==> config.mk <==
export PLATFORM = ihp-sg13g2
export DESIGN_NAME = config_frame_sequencer
export DESIGN_NICKNAME = d
export VERILOG_FILES = /design/src/rtl/config_frame_sequencer.sv
export SDC_FILE = /design/constraint.sdc
export NUM_CORES = 1
export LEC_CHECK = 0
export ABC_AREA = 1
export BUFFER_PORTS_ARGS = -buffer_cell sg13g2_buf_2
export CORE_MARGIN = 20
export CORE_UTILIZATION = 30
export CTS_BUF_LIST = sg13g2_buf_16
export CTS_CLUSTER_DIAMETER = 100
export DETAILED_ROUTE_END_ITERATION = 10
export PLACE_DENSITY = 0.48
export SYNTH_ARGS = -nofsm -noshare
export SYNTH_HDL_FRONTEND = slang
export SYNTH_SLANG_ARGS = --single-unit
export TNS_END_PERCENT = 10
==> constraint.sdc <==
create_clock -name clk -period 1.45 [get_ports clk]
set_input_delay 0.0725 -clock clk [delete_from_list [all_inputs] [get_ports clk]]
set_output_delay 0.0725 -clock clk [all_outputs]
set_load 0.03 [all_outputs]
==> src/rtl/config_frame_sequencer.sv <==
// Packs a word stream into column frames and strobes each frame into its (row, block) word line,
// walking block-major within row across the whole configuration array.
module config_frame_sequencer #(
    parameter int unsigned ROWS        = 19,
    parameter int unsigned BLOCKS      = 9,
    parameter int unsigned WORD_W      = 8,
    parameter int unsigned FRAME_WORDS = 4,
    parameter int unsigned WR_CYCLES   = 2
) (
    input  logic                          clk,
    input  logic                          reset,
    input  logic                          io_start,
    input  logic                          io_inValid,
    input  logic [WORD_W-1:0]             io_inData,
    output logic                          io_inReady,
    output logic [5:0]                    io_rAddr,
    output logic [3:0]                    io_bAddr,
    output logic [WORD_W*FRAME_WORDS-1:0] io_colData,
    output logic                          io_wrEn,
    output logic                          io_busy,
    output logic                          io_done
);

    localparam int unsigned ColW  = WORD_W * FRAME_WORDS;
    localparam int unsigned WcntW = (FRAME_WORDS > 1) ? $clog2(FRAME_WORDS) : 1;
    localparam int unsigned TmrW  = $clog2(WR_CYCLES + 1);

    localparam logic [WcntW-1:0] WcntLast = WcntW'(FRAME_WORDS - 1);
    localparam logic [TmrW-1:0]  TmrLast  = TmrW'(WR_CYCLES - 1);
    localparam logic [5:0]       RowLast  = 6'(ROWS - 1);
    localparam logic [3:0]       BlkLast  = 4'(BLOCKS - 1);
    localparam logic [5:0]       NoRow    = 6'h3F;

    typedef enum logic [2:0] {StIdle, StLoad, StWrite, StHold, StDone} state_e;

    state_e           state_q;
    logic [5:0]       row_q;
    logic [3:0]       blk_q;
    logic [WcntW-1:0] wcnt_q;
    logic [TmrW-1:0]  tmr_q;
    logic [ColW-1:0]  col_q;
    logic [5:0]       raddr_q;
    logic [3:0]       baddr_q;
    logic             wren_q;
    logic             busy_q;
    logic             done_q;

    always_ff @(posedge clk or posedge reset) begin
        if (reset) begin
            state_q <= StIdle;
            row_q   <= '0;
            blk_q   <= '0;
            wcnt_q  <= '0;
            tmr_q   <= '0;
            col_q   <= '0;
            raddr_q <= NoRow;
            baddr_q <= '0;
            wren_q  <= 1'b0;
            busy_q  <= 1'b0;
            done_q  <= 1'b0;
        end else begin
            unique case (state_q)
                StIdle, StDone: begin
                    if (io_start) begin
                        state_q <= StLoad;
                        row_q   <= '0;
                        blk_q   <= '0;
                        wcnt_q  <= '0;
                        busy_q  <= 1'b1;
                        done_q  <= 1'b0;
                    end
                end
                StLoad: begin
                    if (io_inValid) begin
                        // First word of the frame ends up in the top lane.
                        col_q <= {col_q[ColW-WORD_W-1:0], io_inData};
                        if (wcnt_q == WcntLast) begin
                            wcnt_q  <= '0;
                            tmr_q   <= '0;
                            state_q <= StWrite;
                            wren_q  <= 1'b1;
                            raddr_q <= row_q;
                            baddr_q <= blk_q;
                        end else begin
                            wcnt_q <= wcnt_q + 1'b1;
                        end
                    end
                end
                StWrite: begin
                    if (tmr_q == TmrLast) begin
                        tmr_q   <= '0;
                        wren_q  <= 1'b0;
                        state_q <= StHold;
                    end else begin
                        tmr_q <= tmr_q + 1'b1;
                    end
                end
                StHold: begin
                    // Addresses stay put this cycle for word-line hold time.
                    raddr_q <= NoRow;
                    baddr_q <= '0;
                    if (blk_q != BlkLast) begin
                        blk_q   <= blk_q + 1'b1;
                        state_q <= StLoad;
                    end else if (row_q != RowLast) begin
                        blk_q   <= '0;
                        row_q   <= row_q + 1'b1;
                        state_q <= StLoad;
                    end else begin
                        state_q <= StDone;
                        busy_q  <= 1'b0;
                        done_q  <= 1'b1;
                    end
                end
                default: state_q <= StIdle;
            endcase
        end
    end

    assign io_inReady = (state_q == StLoad);
    assign io_rAddr   = raddr_q;
    assign io_bAddr   = baddr_q;
    assign io_colData = col_q;
    assign io_wrEn    = wren_q;
    assign io_busy    = busy_q;
    assign io_done    = done_q;

endmodule
* Word-level counts from Yosys, hierarchy flattened
Index checks and enable logic that the tools add are counted.
** Operators by class
- Add/sub/neg operators :: 4
- Equal/unequal tests :: 16
- Muxes and demuxes :: 41
- Reductions and logical operators :: 15
** Operators with widths (count)
- 6-bit two-way mux :: 5
- 6-bit one-hot mux with 2 select lines :: 2
- 4-bit two-way mux :: 5
- 3-bit two-way mux :: 6
- 4-bit one-hot mux with 2 select lines :: 2
- 4-bit AND reduction :: 4
- 2-bit two-way mux :: 6
- 2-bit inequality test (second input constant) :: 6
- 3-bit one-hot mux with 4 select lines :: 1
- 3-bit AND reduction :: 4
- 1-bit two-way mux :: 9
- 2-bit one-hot mux with 2 select lines :: 2
- 2-bit nonzero test :: 4
- 6-bit by 1-bit adder with 6-bit output (second input constant) :: 1
- 3-bit by 2-bit equality test with 1-bit output (second input constant) :: 2
- 6-bit by 5-bit inequality test with 1-bit output (second input constant) :: 1
- 1-bit one-hot mux with 2 select lines :: 3
- 2-bit by 1-bit adder with 2-bit output (second input constant) :: 2
- 4-bit by 1-bit adder with 4-bit output (second input constant) :: 1
- 4-bit inequality test (second input constant) :: 1
- 3-bit by 1-bit equality test with 1-bit output (second input constant) :: 1
- 3-bit equality test (second input constant) :: 1
- 3-bit logical NOT :: 1
- 3-bit inequality test (second input constant) :: 1
- other kinds (5) :: 5
** Word-level totals
- Register bits :: 62
- Input port bits :: 12
- Output and inout bits :: 46
- Logic and storage cells :: 87

* Depth between registers and ports, before layout
Gate-level depths: netlist of run 1.
- Depth after elaboration :: 4
- Gate-level depth with buffers :: 9
- Mapped depth without buffers :: 9

* Least setup slack after synthesis of run 1
OpenSTA, ideal clock, no wires.
- Path kind :: flip-flop to flip-flop
- From :: register state_q[1]
- To :: register col_q[10] (netlist: io_colData[10])
- Library setup time :: 0.123 ns
- Arrival time :: 0.853 ns
- Data required time :: 1.327 ns
- Slack :: 0.474 ns
- Stages on the path, launching flop included :: 7
- Buffers on the path :: 2
- Period minus slack after synthesis :: 0.976 ns
- Path through :: dfrbpq_1 > inv_4 > nand3_1 > nor2b_2 > buf_8 > buf_8 > mux2_1
** On the way
- Word-level cells in the longest chain between the ends :: 2
** Ends and longest elaborated chain
- from (decl) :: RTL line 36 : state_e state_q;
- from (signal assigned) :: RTL line 50 : state_q <= StIdle;
- from (signal assigned) :: RTL line 65 : state_q <= StLoad;
- from (signal assigned) :: RTL line 80 : state_q <= StWrite;
- 3-bit by 1-bit equality test with 1-bit output :: RTL line 62 : unique case (state_q)
- 2-bit AND reduction (no line)
- to (signal assigned) :: RTL line 76 : col_q <= {col_q[ColW-WORD_W-1:0], io_inData};
- to (decl) :: RTL line 41 : logic [ColW-1:0] col_q;
No other way between the ends.
A chain may end at the register's enable or synchronous reset.

* Worst setup path after layout of run 1
- From :: register state_q[1]
- To :: register col_q[1] (netlist: io_colData[1])
The elaborated chain is that of the path after synthesis.

==> out/metrics.yaml, run 1 <==
reg2reg_slack_ps: 180
hold_buffers: 0
postRouteAntennaNets: 0
io_buffers: 57
wl_um: 9017
drive_gt1_frac: 0.2732
metal2_length_um: 4910
cap_viol_max_count: 0
antenna_found_initial: 0
grt_pass1_wl_um: 14190
critical_path_required_ps: 1540
viasPerCell: 5.414
ys_seq_elements: 62
ir_worst_vdd_mv: 14.63
power_density_nw_per_um2: 1249
internal_power_mw: 5.763
die_height_um: 170.4
die_x_um: 170.4
rsz0062_at_grt: "no"
core-area_um2: 16230
place.gp.congestion: 0.4837
power.leakage_nw: 653.1
grt_pass1_vias: 2185
fin_nets: 389
clkPwrFrac: 0.289
crit_buf_inv: 3
synth_cell_type_count: 21
worstSetupPathType: "reg -> reg"
core.rowCount: 33
max_freq_ghz: 0.7901
synth_warnings: 1
io_pins: 58
crit_cells: 6
status: "complete, but fails checks"
clockRootBuffer: "buf_16"
finalCriticalPeriod_ps: 1266
hold_class: "in -> reg"
critPathTopFamily: "simple AND/OR/NAND/NOR gates"
top_layer_used: "Metal4"
violations: "max-fanout violations"
drtIter0Drc: 49
grt_overflow: 0
end_kind: "flop"
hold_depth: 2
drv_fanout: 1
seqPwrFrac: 0.444
cts_setup_buffers: 0
switching_share: 0.2810
dieArea_um2: 29030
path_clk_slew_ps: 20
fin_crit_sh: 0.8728
power_mw: 8.017
clock-sinks: 62
ys_seq_area_frac: 0.5955
cp-start-kind: "flop"
setup_viol: 0
slew_headroom: 0.8808
drc: 0
diodes: 0
cts_buffer_depth: 2
track_usage: 0.04583
slowest_delay_ps: 240
critical_path.cell_chain: "inv_4 > nand3_1 > nor2b_2 > buf_8 > buf_2 > mux2_1"
finalClockSkew_ps: 3.713
cts_made_buffers: 17
syn2layout_area_growth_pct: 25.83
power_frac_comb: 0.267
initial_core_util: 0.3143
cp_slowest_cell: "nand3_1"
wl_metal4_um: 17
netSwitchingPower_mw: 2.253
cts.repair.resized: 0
first_pass_iters: 4
grt_max_degree: 17
vias: 2041
syn-num-nets: 296
clkLatencyLatePin_ps: 210
tritoncts: "built"
fin_tns_setup_ps: 0
synthCells: 284
report.final.slew_viol_count: 0
hold_violations: 0
place_hpwl_um: 6961
post_drt_wl_per_cell_um: 23.92
mostFrequentLayoutCells: "62 x dfrbpq_1, 62 x buf_2, 61 x nand2_1"
syn_area_um2: 5100
arrival_ps: 1360
cp_max_fo: 8
tapCellCount: 0
htree_levels: 4
dr_wl_metal3_um: 4089
final_core_util: 0.3955
worst_pin_slew_ps: 298.9
rr_worst_depth: 6
syn_area_per_cell_um2: 17.96
## cell families after synthesis
logic type             synth area share
AND/OR/NAND/NOR                  0.1878
flip-flops                       0.5955
buffers and inverters           0.08111
AO/OA/AOI/OAI                   0.07293
multiplexers                    0.05692
XOR/XNOR                       0.005692
## layer usage
metal,track usage,up-vias
Metal5,0,-
Metal4,0,0
Metal1,-,1143
Metal3,0.07467,4
Metal2,0.1130,894
## metrics by stage
step / instance area (um^2) / cells / worst slack (ps) / hold slack (ps)
after detailed placement: 5636 / 358 / 173.8 / 262.6
after CTS: 6418 / 377 / 167.8 / 30.95
after global placement: 5636 / 358 / 224.5 / 262.1
final: 6418 / 377 / 184.4 / 52.90
after global routing: 6418 / 377 / 42.08 / 27.71
after floorplan: 5100 / 284 / 82.10 / 201.6
## final cells by class
| cell class | count | area, um^2 |
|---|---|---|
| Clock buffer | 17 | 771.1 |
| Clock inverter | 2 | 10.89 |
| Fill cell | 1023 | 9809 |
| Inverter | 38 | 225.0 |
| Multi-Input combinational cell | 176 | 1649 |
| Sequential cell | 62 | 3037 |
| Timing Repair Buffer | 82 | 723.9 |
## synth_stat cells
| library cell | instances | area [um^2] |
|---|---|---|
| mux2_1 | 16 | 290.3 |
| nor2_2 | 3 | 32.66 |
| nand2_1 | 61 | 442.7 |
| xnor2_1 | 2 | 29.03 |
| buf_8 | 8 | 188.7 |
| nand2b_1 | 1 | 9.072 |
| a21oi_1 | 19 | 172.4 |
| nor2b_1 | 3 | 27.22 |
| nand3_1 | 8 | 72.58 |
| nor2b_2 | 1 | 12.70 |
| o21ai_1 | 22 | 199.6 |
| nor3_2 | 1 | 16.33 |
| inv_1 | 32 | 174.2 |
| dfrbpq_1 | 62 | 3037 |
| nand2_2 | 12 | 130.6 |
| inv_4 | 2 | 21.77 |
| nand3b_1 | 2 | 25.40 |
| inv_2 | 4 | 29.03 |
| or2_1 | 1 | 9.072 |
| nor2_1 | 21 | 152.4 |
| nor3_1 | 3 | 27.22 |
## power groups by stage
stage | Sequential [mW] | Clock (mW) | Combinational, mW
after floorplan | 3.97 | 0 | 1.14
after global placement | 3.60 | 0 | 2.18
after detailed placement | 3.60 | 0 | 2.19
after CTS | 3.58 | 2.35 | 2.20
after global routing | 3.63 | 2.43 | 2.38
final | 3.56 | 2.32 | 2.14
## registers in the layout, indices dropped and copies added, names as in the netlist
register    cells
wcnt_q          2
tmr_q           2
io_bAddr        4
blk_q           4
io_done         1
row_q           6
io_colData     32
io_rAddr        6
io_wrEn         1
state_q         3
io_busy         1
## worst paths after layout
kind / from / end
min reg2reg: tmr_q[1]$_DFFE_PP0P_ / tmr_q[1]$_DFFE_PP0P_
max in group asynchronous: reset / io_colData[11]$_DFFE_PP0P_
min: io_inData[4] / io_colData[4]$_DFFE_PP0P_
min in group asynchronous: reset / io_colData[25]$_DFFE_PP0P_
max: state_q[1]$_DFFE_PP0P_ / io_colData[1]$_DFFE_PP0P_
max reg2reg: state_q[1]$_DFFE_PP0P_ / io_colData[1]$_DFFE_PP0P_
Power figures use the tool's default switching activity.
==> run 2: changes to the inputs <==
- CORE_UTILIZATION: 30 -> 40
- PLACE_DENSITY: 0.48 -> 0.59
- clock period: 1.45 -> 1.55 ns (I/O delays scaled with it)
==> out/metrics.yaml, run 2 (synthesized netlist as in run 1, its figures left out) <==
slew_headroom: 0.8827  # +0.001956
cp_max_fo: 8  # unchanged
final_core_util: 0.5189  # +0.1234
drtIter0Drc: 98  # +100%
cts_made_buffers: 17  # unchanged
initial_core_util: 0.4142  # +0.09991
fin_crit_sh: 0.8602  # -0.01268
grt_pass1_wl_um: 14250  # +0.40%
hold_class: "in -> reg"
drive_gt1_frac: 0.2781  # +0.004865
tapCellCount: 0  # unchanged
diodes: 0  # unchanged
postRouteAntennaNets: 0  # unchanged
path_clk_slew_ps: 20  # about the same
cts_setup_buffers: 0  # unchanged
critical_path_required_ps: 1630  # +90 ps
violations: "max-fanout violations"
clockRootBuffer: "buf_16"
status: "complete, but fails checks"
fin_nets: 386  # -0.77%
cap_viol_max_count: 0  # unchanged
core-area_um2: 12310  # -24%
whs_ps: 57.94  # +5.039 ps
grt_overflow: 0  # unchanged
io_pins: 58  # unchanged
report.final.slew_viol_count: 0  # unchanged
clock-sinks: 62  # unchanged
drv_fanout: 1  # unchanged
grt_pass1_vias: 2135  # -2.3%
power.leakage_nw: 411.1  # -37%
viasPerCell: 5.570  # +2.9%
syn2layout_area_growth_pct: 25.26
arrival_ps: 1410  # +50 ps
cts_buffer_depth: 2  # unchanged
critPathTopFamily: "simple AND/OR/NAND/NOR gates"
critical_path.cell_chain: "nand3_1 > nor2_2 > nor2_2 > nand3_1 > buf_1 > nand2_2 > o21ai_1"
drc: 0  # unchanged
layout_commonest_cell: "buf_2"
stdcell_count: 374  # -0.80%
max_freq_ghz: 0.7501  # -5.1%
finalClockSkew_ps: 6.478  # +2.766 ps
worst_pin_slew_ps: 294.0  # -4.905 ps
finalCriticalPeriod_ps: 1333  # +67.63 ps
place_hpwl_um: 6672  # -4.2%
fin_tns_setup_ps: 0  # unchanged
slowest_delay_ps: 280  # +40 ps
vias: 2083  # +2.1%
worstSetupPathType: "reg -> reg"
dp.cells: 355  # -0.84%
core.rowCount: 29  # -12%
dieArea_um2: 23380  # -19%
clkLatencyLatePin_ps: 210  # about the same
die_height_um: 152.9  # -10%
htree_levels: 4  # unchanged
regArea_um2: 3037  # unchanged
place.gp.congestion: 0.4862  # +0.52%
rsz0062_at_grt: "no"
antenna_found_initial: 0  # unchanged
end_kind: "flop"
track_usage: 0.05519  # +0.009358
n_fill_cell: 711  # -30%
power_mw: 7.471  # -6.8%
first_pass_iters: 4  # unchanged
tritoncts: "built"
die_x_um: 152.9  # -10%
crit_buf_inv: 1  # -2
cp-start-kind: "flop"
ir_worst_vdd_mv: 12.27  # -16%
hold_buffers: 0  # unchanged
cp_slowest_cell: "nand3_1"
wl_um: 8925  # -1.0%
grt_max_degree: 17  # unchanged
post_drt_wl_per_cell_um: 23.86  # -0.23%
multi_input_area_um2: 1649  # unchanged
io_buffers: 57  # unchanged
power_density_nw_per_um2: 1169  # -6.4%
setup_viol: 0  # unchanged
hold_violations: 0  # unchanged
cts.repair.resized: 0  # unchanged
largest_reg_flops: 32  # unchanged
mostFrequentLayoutCells: "63 x buf_2, 62 x dfrbpq_1, 61 x nand2_1"
run 2: final cells by class:
cell class | instances | area share
flip-flops and latches | 62 | 0.4754
clock buffers | 17 | 0.1207
multi-input cells | 176 | 0.2582
repair buffers | 79 | 0.1088
clock inverters | 2 | 0.001704
inverters | 38 | 0.03522
run 2: final timing paths:
check                                  startpoint  cells after the start                    endpoint  slack [ps]
setup / recovery           state_q[0]$_DFFE_PP0P_                      7     io_rAddr[2]$_DFFE_PP1P_         220
hold / removal                       io_inData[6]                      2   io_colData[6]$_DFFE_PP0P_          60
setup reg to reg           state_q[0]$_DFFE_PP0P_                      7     io_rAddr[2]$_DFFE_PP1P_         220
hold reg to reg              tmr_q[1]$_DFFE_PP0P_                      2        tmr_q[1]$_DFFE_PP0P_         280
max in group asynchronous                   reset                      4  io_colData[20]$_DFFE_PP0P_         890
min in group asynchronous                   reset                      2      state_q[0]$_DFFE_PP0P_         220
run 2: through the flow:
stage               worst slack [ps]  area [um^2]
global placement               252.2         5607
floorplan                      177.1         5100
detailed placement             204.6         5607
CTS                            190.8         6389
global route                   84.35         6389
finish                         216.8         6389
run 2: report_power, final:
part / switching [mW] / internal, mW / total [mW]
Sequential: 0.270 / 3.06 / 3.33
Clock: 0.574 / 1.58 / 2.16
Combinational: 1.25 / 0.728 / 1.98
Total: 2.10 / 5.37 / 7.47
run 2: metal layers:
layer / track usage / up-vias / wire, um
Metal3: 0.08529 / 18 / 3824
Metal5: 0 / - / 0
Metal4: 0 / 0 / 72
Metal1: - / 1136 / -
Metal2: 0.1423 / 929 / 5028
==> run 3: changes to the inputs <==
- CORE_UTILIZATION: 40 -> 50
- PLACE_DENSITY: 0.59 -> 0.72
==> out/metrics.yaml, run 3 (synthesized netlist as in run 1, its figures left out) <==
cts_setup_buffers: 0  # unchanged
end_kind: "flop"
initial_core_util: 0.5148  # +0.1006
mostFrequentLayoutCells: "62 x dfrbpq_1, 62 x buf_2, 61 x nand2_1"
diodes: 0  # unchanged
drc: 0  # unchanged
report.final.slew_viol_count: 0  # unchanged
hold_violations: 0  # unchanged
placed_cell_area_um2: 5652  # +0.81%
grt_overflow: 0  # unchanged
place_hpwl_um: 6370  # -4.5%
largest_reg_flops: 32  # unchanged
arrival_ps: 1390  # -20 ps
cp_max_fo: 8  # unchanged
grt_max_degree: 17  # unchanged
worstSetupPathType: "reg -> reg"
grt_pass1_wl_um: 13460  # -5.6%
htree_levels: 4  # unchanged
core.rowCount: 26  # -10%
max_freq_ghz: 0.7648  # +2.0%
fin_tns_setup_ps: 0  # unchanged
die_height_um: 141.0  # -7.8%
cts_made_buffers: 17  # unchanged
worst_pin_slew_ps: 283.4  # -10.61 ps
grt_pass1_vias: 2130  # -0.23%
status: "complete, but fails checks"
dieArea_um2: 19880  # -15%
die_x_um: 141.0  # -7.8%
violations: "max-fanout violations"
place.gp.congestion: 0.4951  # +1.8%
fin_crit_sh: 0.8435  # -0.01661
track_usage: 0.06195  # +0.006766
slew_headroom: 0.8870  # +0.004230
drtIter0Drc: 69  # -30%
rr_worst_depth: 5  # -2
cts.repair.resized: 0  # unchanged
core-area_um2: 9907  # -20%
cts_buffer_depth: 2  # unchanged
setup_viol: 0  # unchanged
tritoncts: "built"
viasPerCell: 5.454  # -2.1%
post_drt_wl_per_cell_um: 22.59  # -5.3%
io_pins: 58  # unchanged
clock-sinks: 62  # unchanged
cap_viol_max_count: 0  # unchanged
power.leakage_nw: 269.5  # -34%
clockRootBuffer: "buf_16"
first_pass_iters: 4  # unchanged
hold_buffers: 0  # unchanged
syn2layout_area_growth_pct: 26.15
clkLatencyLatePin_ps: 210  # about the same
drive_gt1_frac: 0.2759  # -0.002213
path_clk_slew_ps: 20  # about the same
hold_depth: 2  # unchanged
setup_slack_ps: 242.5  # +25.75 ps
fin_nets: 389  # +0.78%
ir_worst_vdd_mv: 9.244  # -25%
finalClockSkew_ps: 7.617  # +1.139 ps
wl_um: 8517  # -4.6%
rsz0062_at_grt: "no"
io_buffers: 57  # unchanged
postRouteAntennaNets: 0  # unchanged
hold_class: "in -> reg"
vias: 2056  # -1.3%
fin_area_um2: 6434  # +0.71%
drv_fanout: 1  # unchanged
cp-start-kind: "flop"
antenna_found_initial: 0  # unchanged
tapCellCount: 0  # unchanged
finalCriticalPeriod_ps: 1307  # -25.75 ps
dpl_worst_slack_ps: 251.1  # +46.51 ps
critical_path_required_ps: 1630  # about the same
power_density_nw_per_um2: 1166  # -0.33%
==> run 3: metrics by stage <==
stage | utilization | power [mW] | hold slack [ps] | cells
2_1_floorplan | - | 4.786 | 206.6 | 284
3_3_place_gp | 0.5705 | 5.337 | 266.6 | 358
3_5_place_dp | 0.5705 | 5.393 | 267.0 | 358
4_1_cts | 0.6495 | 7.571 | 55.29 | 377
5_1_grt | 0.6495 | 7.846 | 38.42 | 377
6_report | 0.6495 | 7.499 | 62.27 | 377
==> run 3: final cells by class <==
type | count | area [um^2]
fillers | 474 | 3473
inverters | 38 | 225.0
repair buffers | 82 | 740.3
clock buffers | 17 | 771.1
clock inverters | 2 | 10.89
flip-flops and latches | 62 | 3037
multi-input cells | 176 | 1649
==> run 3: power by group <==
group | switching, mW | total [mW] | internal (mW)
clock | 0.542 | 2.12 | 1.58
combinational | 1.27 | 2.03 | 0.756
sequential | 0.281 | 3.35 | 3.06
==> run 3: critical path, cell delays in order (launching register included) <==
cell and delay, ps:
dfrbpq_1 200, inv_4 40, nand3_1 250, nor2b_2 230, buf_1 260, mux2_1 210
==> run 3: path summary, 6_finish.rpt <==
path / start / to / slack, ps
min reg2reg: tmr_q[1]$_DFFE_PP0P_ / tmr_q[1]$_DFFE_PP0P_ / 270
min in group asynchronous: reset / tmr_q[0]$_DFFE_PP0P_ / 140
min: io_inData[6] / io_colData[6]$_DFFE_PP0P_ / 60
max in group asynchronous: reset / io_colData[13]$_DFFE_PP0P_ / 880
max: state_q[1]$_DFFE_PP0P_ / io_colData[3]$_DFFE_PP0P_ / 240
max reg2reg: state_q[1]$_DFFE_PP0P_ / io_colData[3]$_DFFE_PP0P_ / 240
==> run 3: routing by layer <==
layer | GRT usage | vias up | routed length, um
Metal4 | 0 | 0 | 114
Metal1 | - | 1139 | -
Metal5 | 0 | - | 0
Metal3 | 0.09359 | 22 | 3603
Metal2 | 0.1631 | 895 | 4799
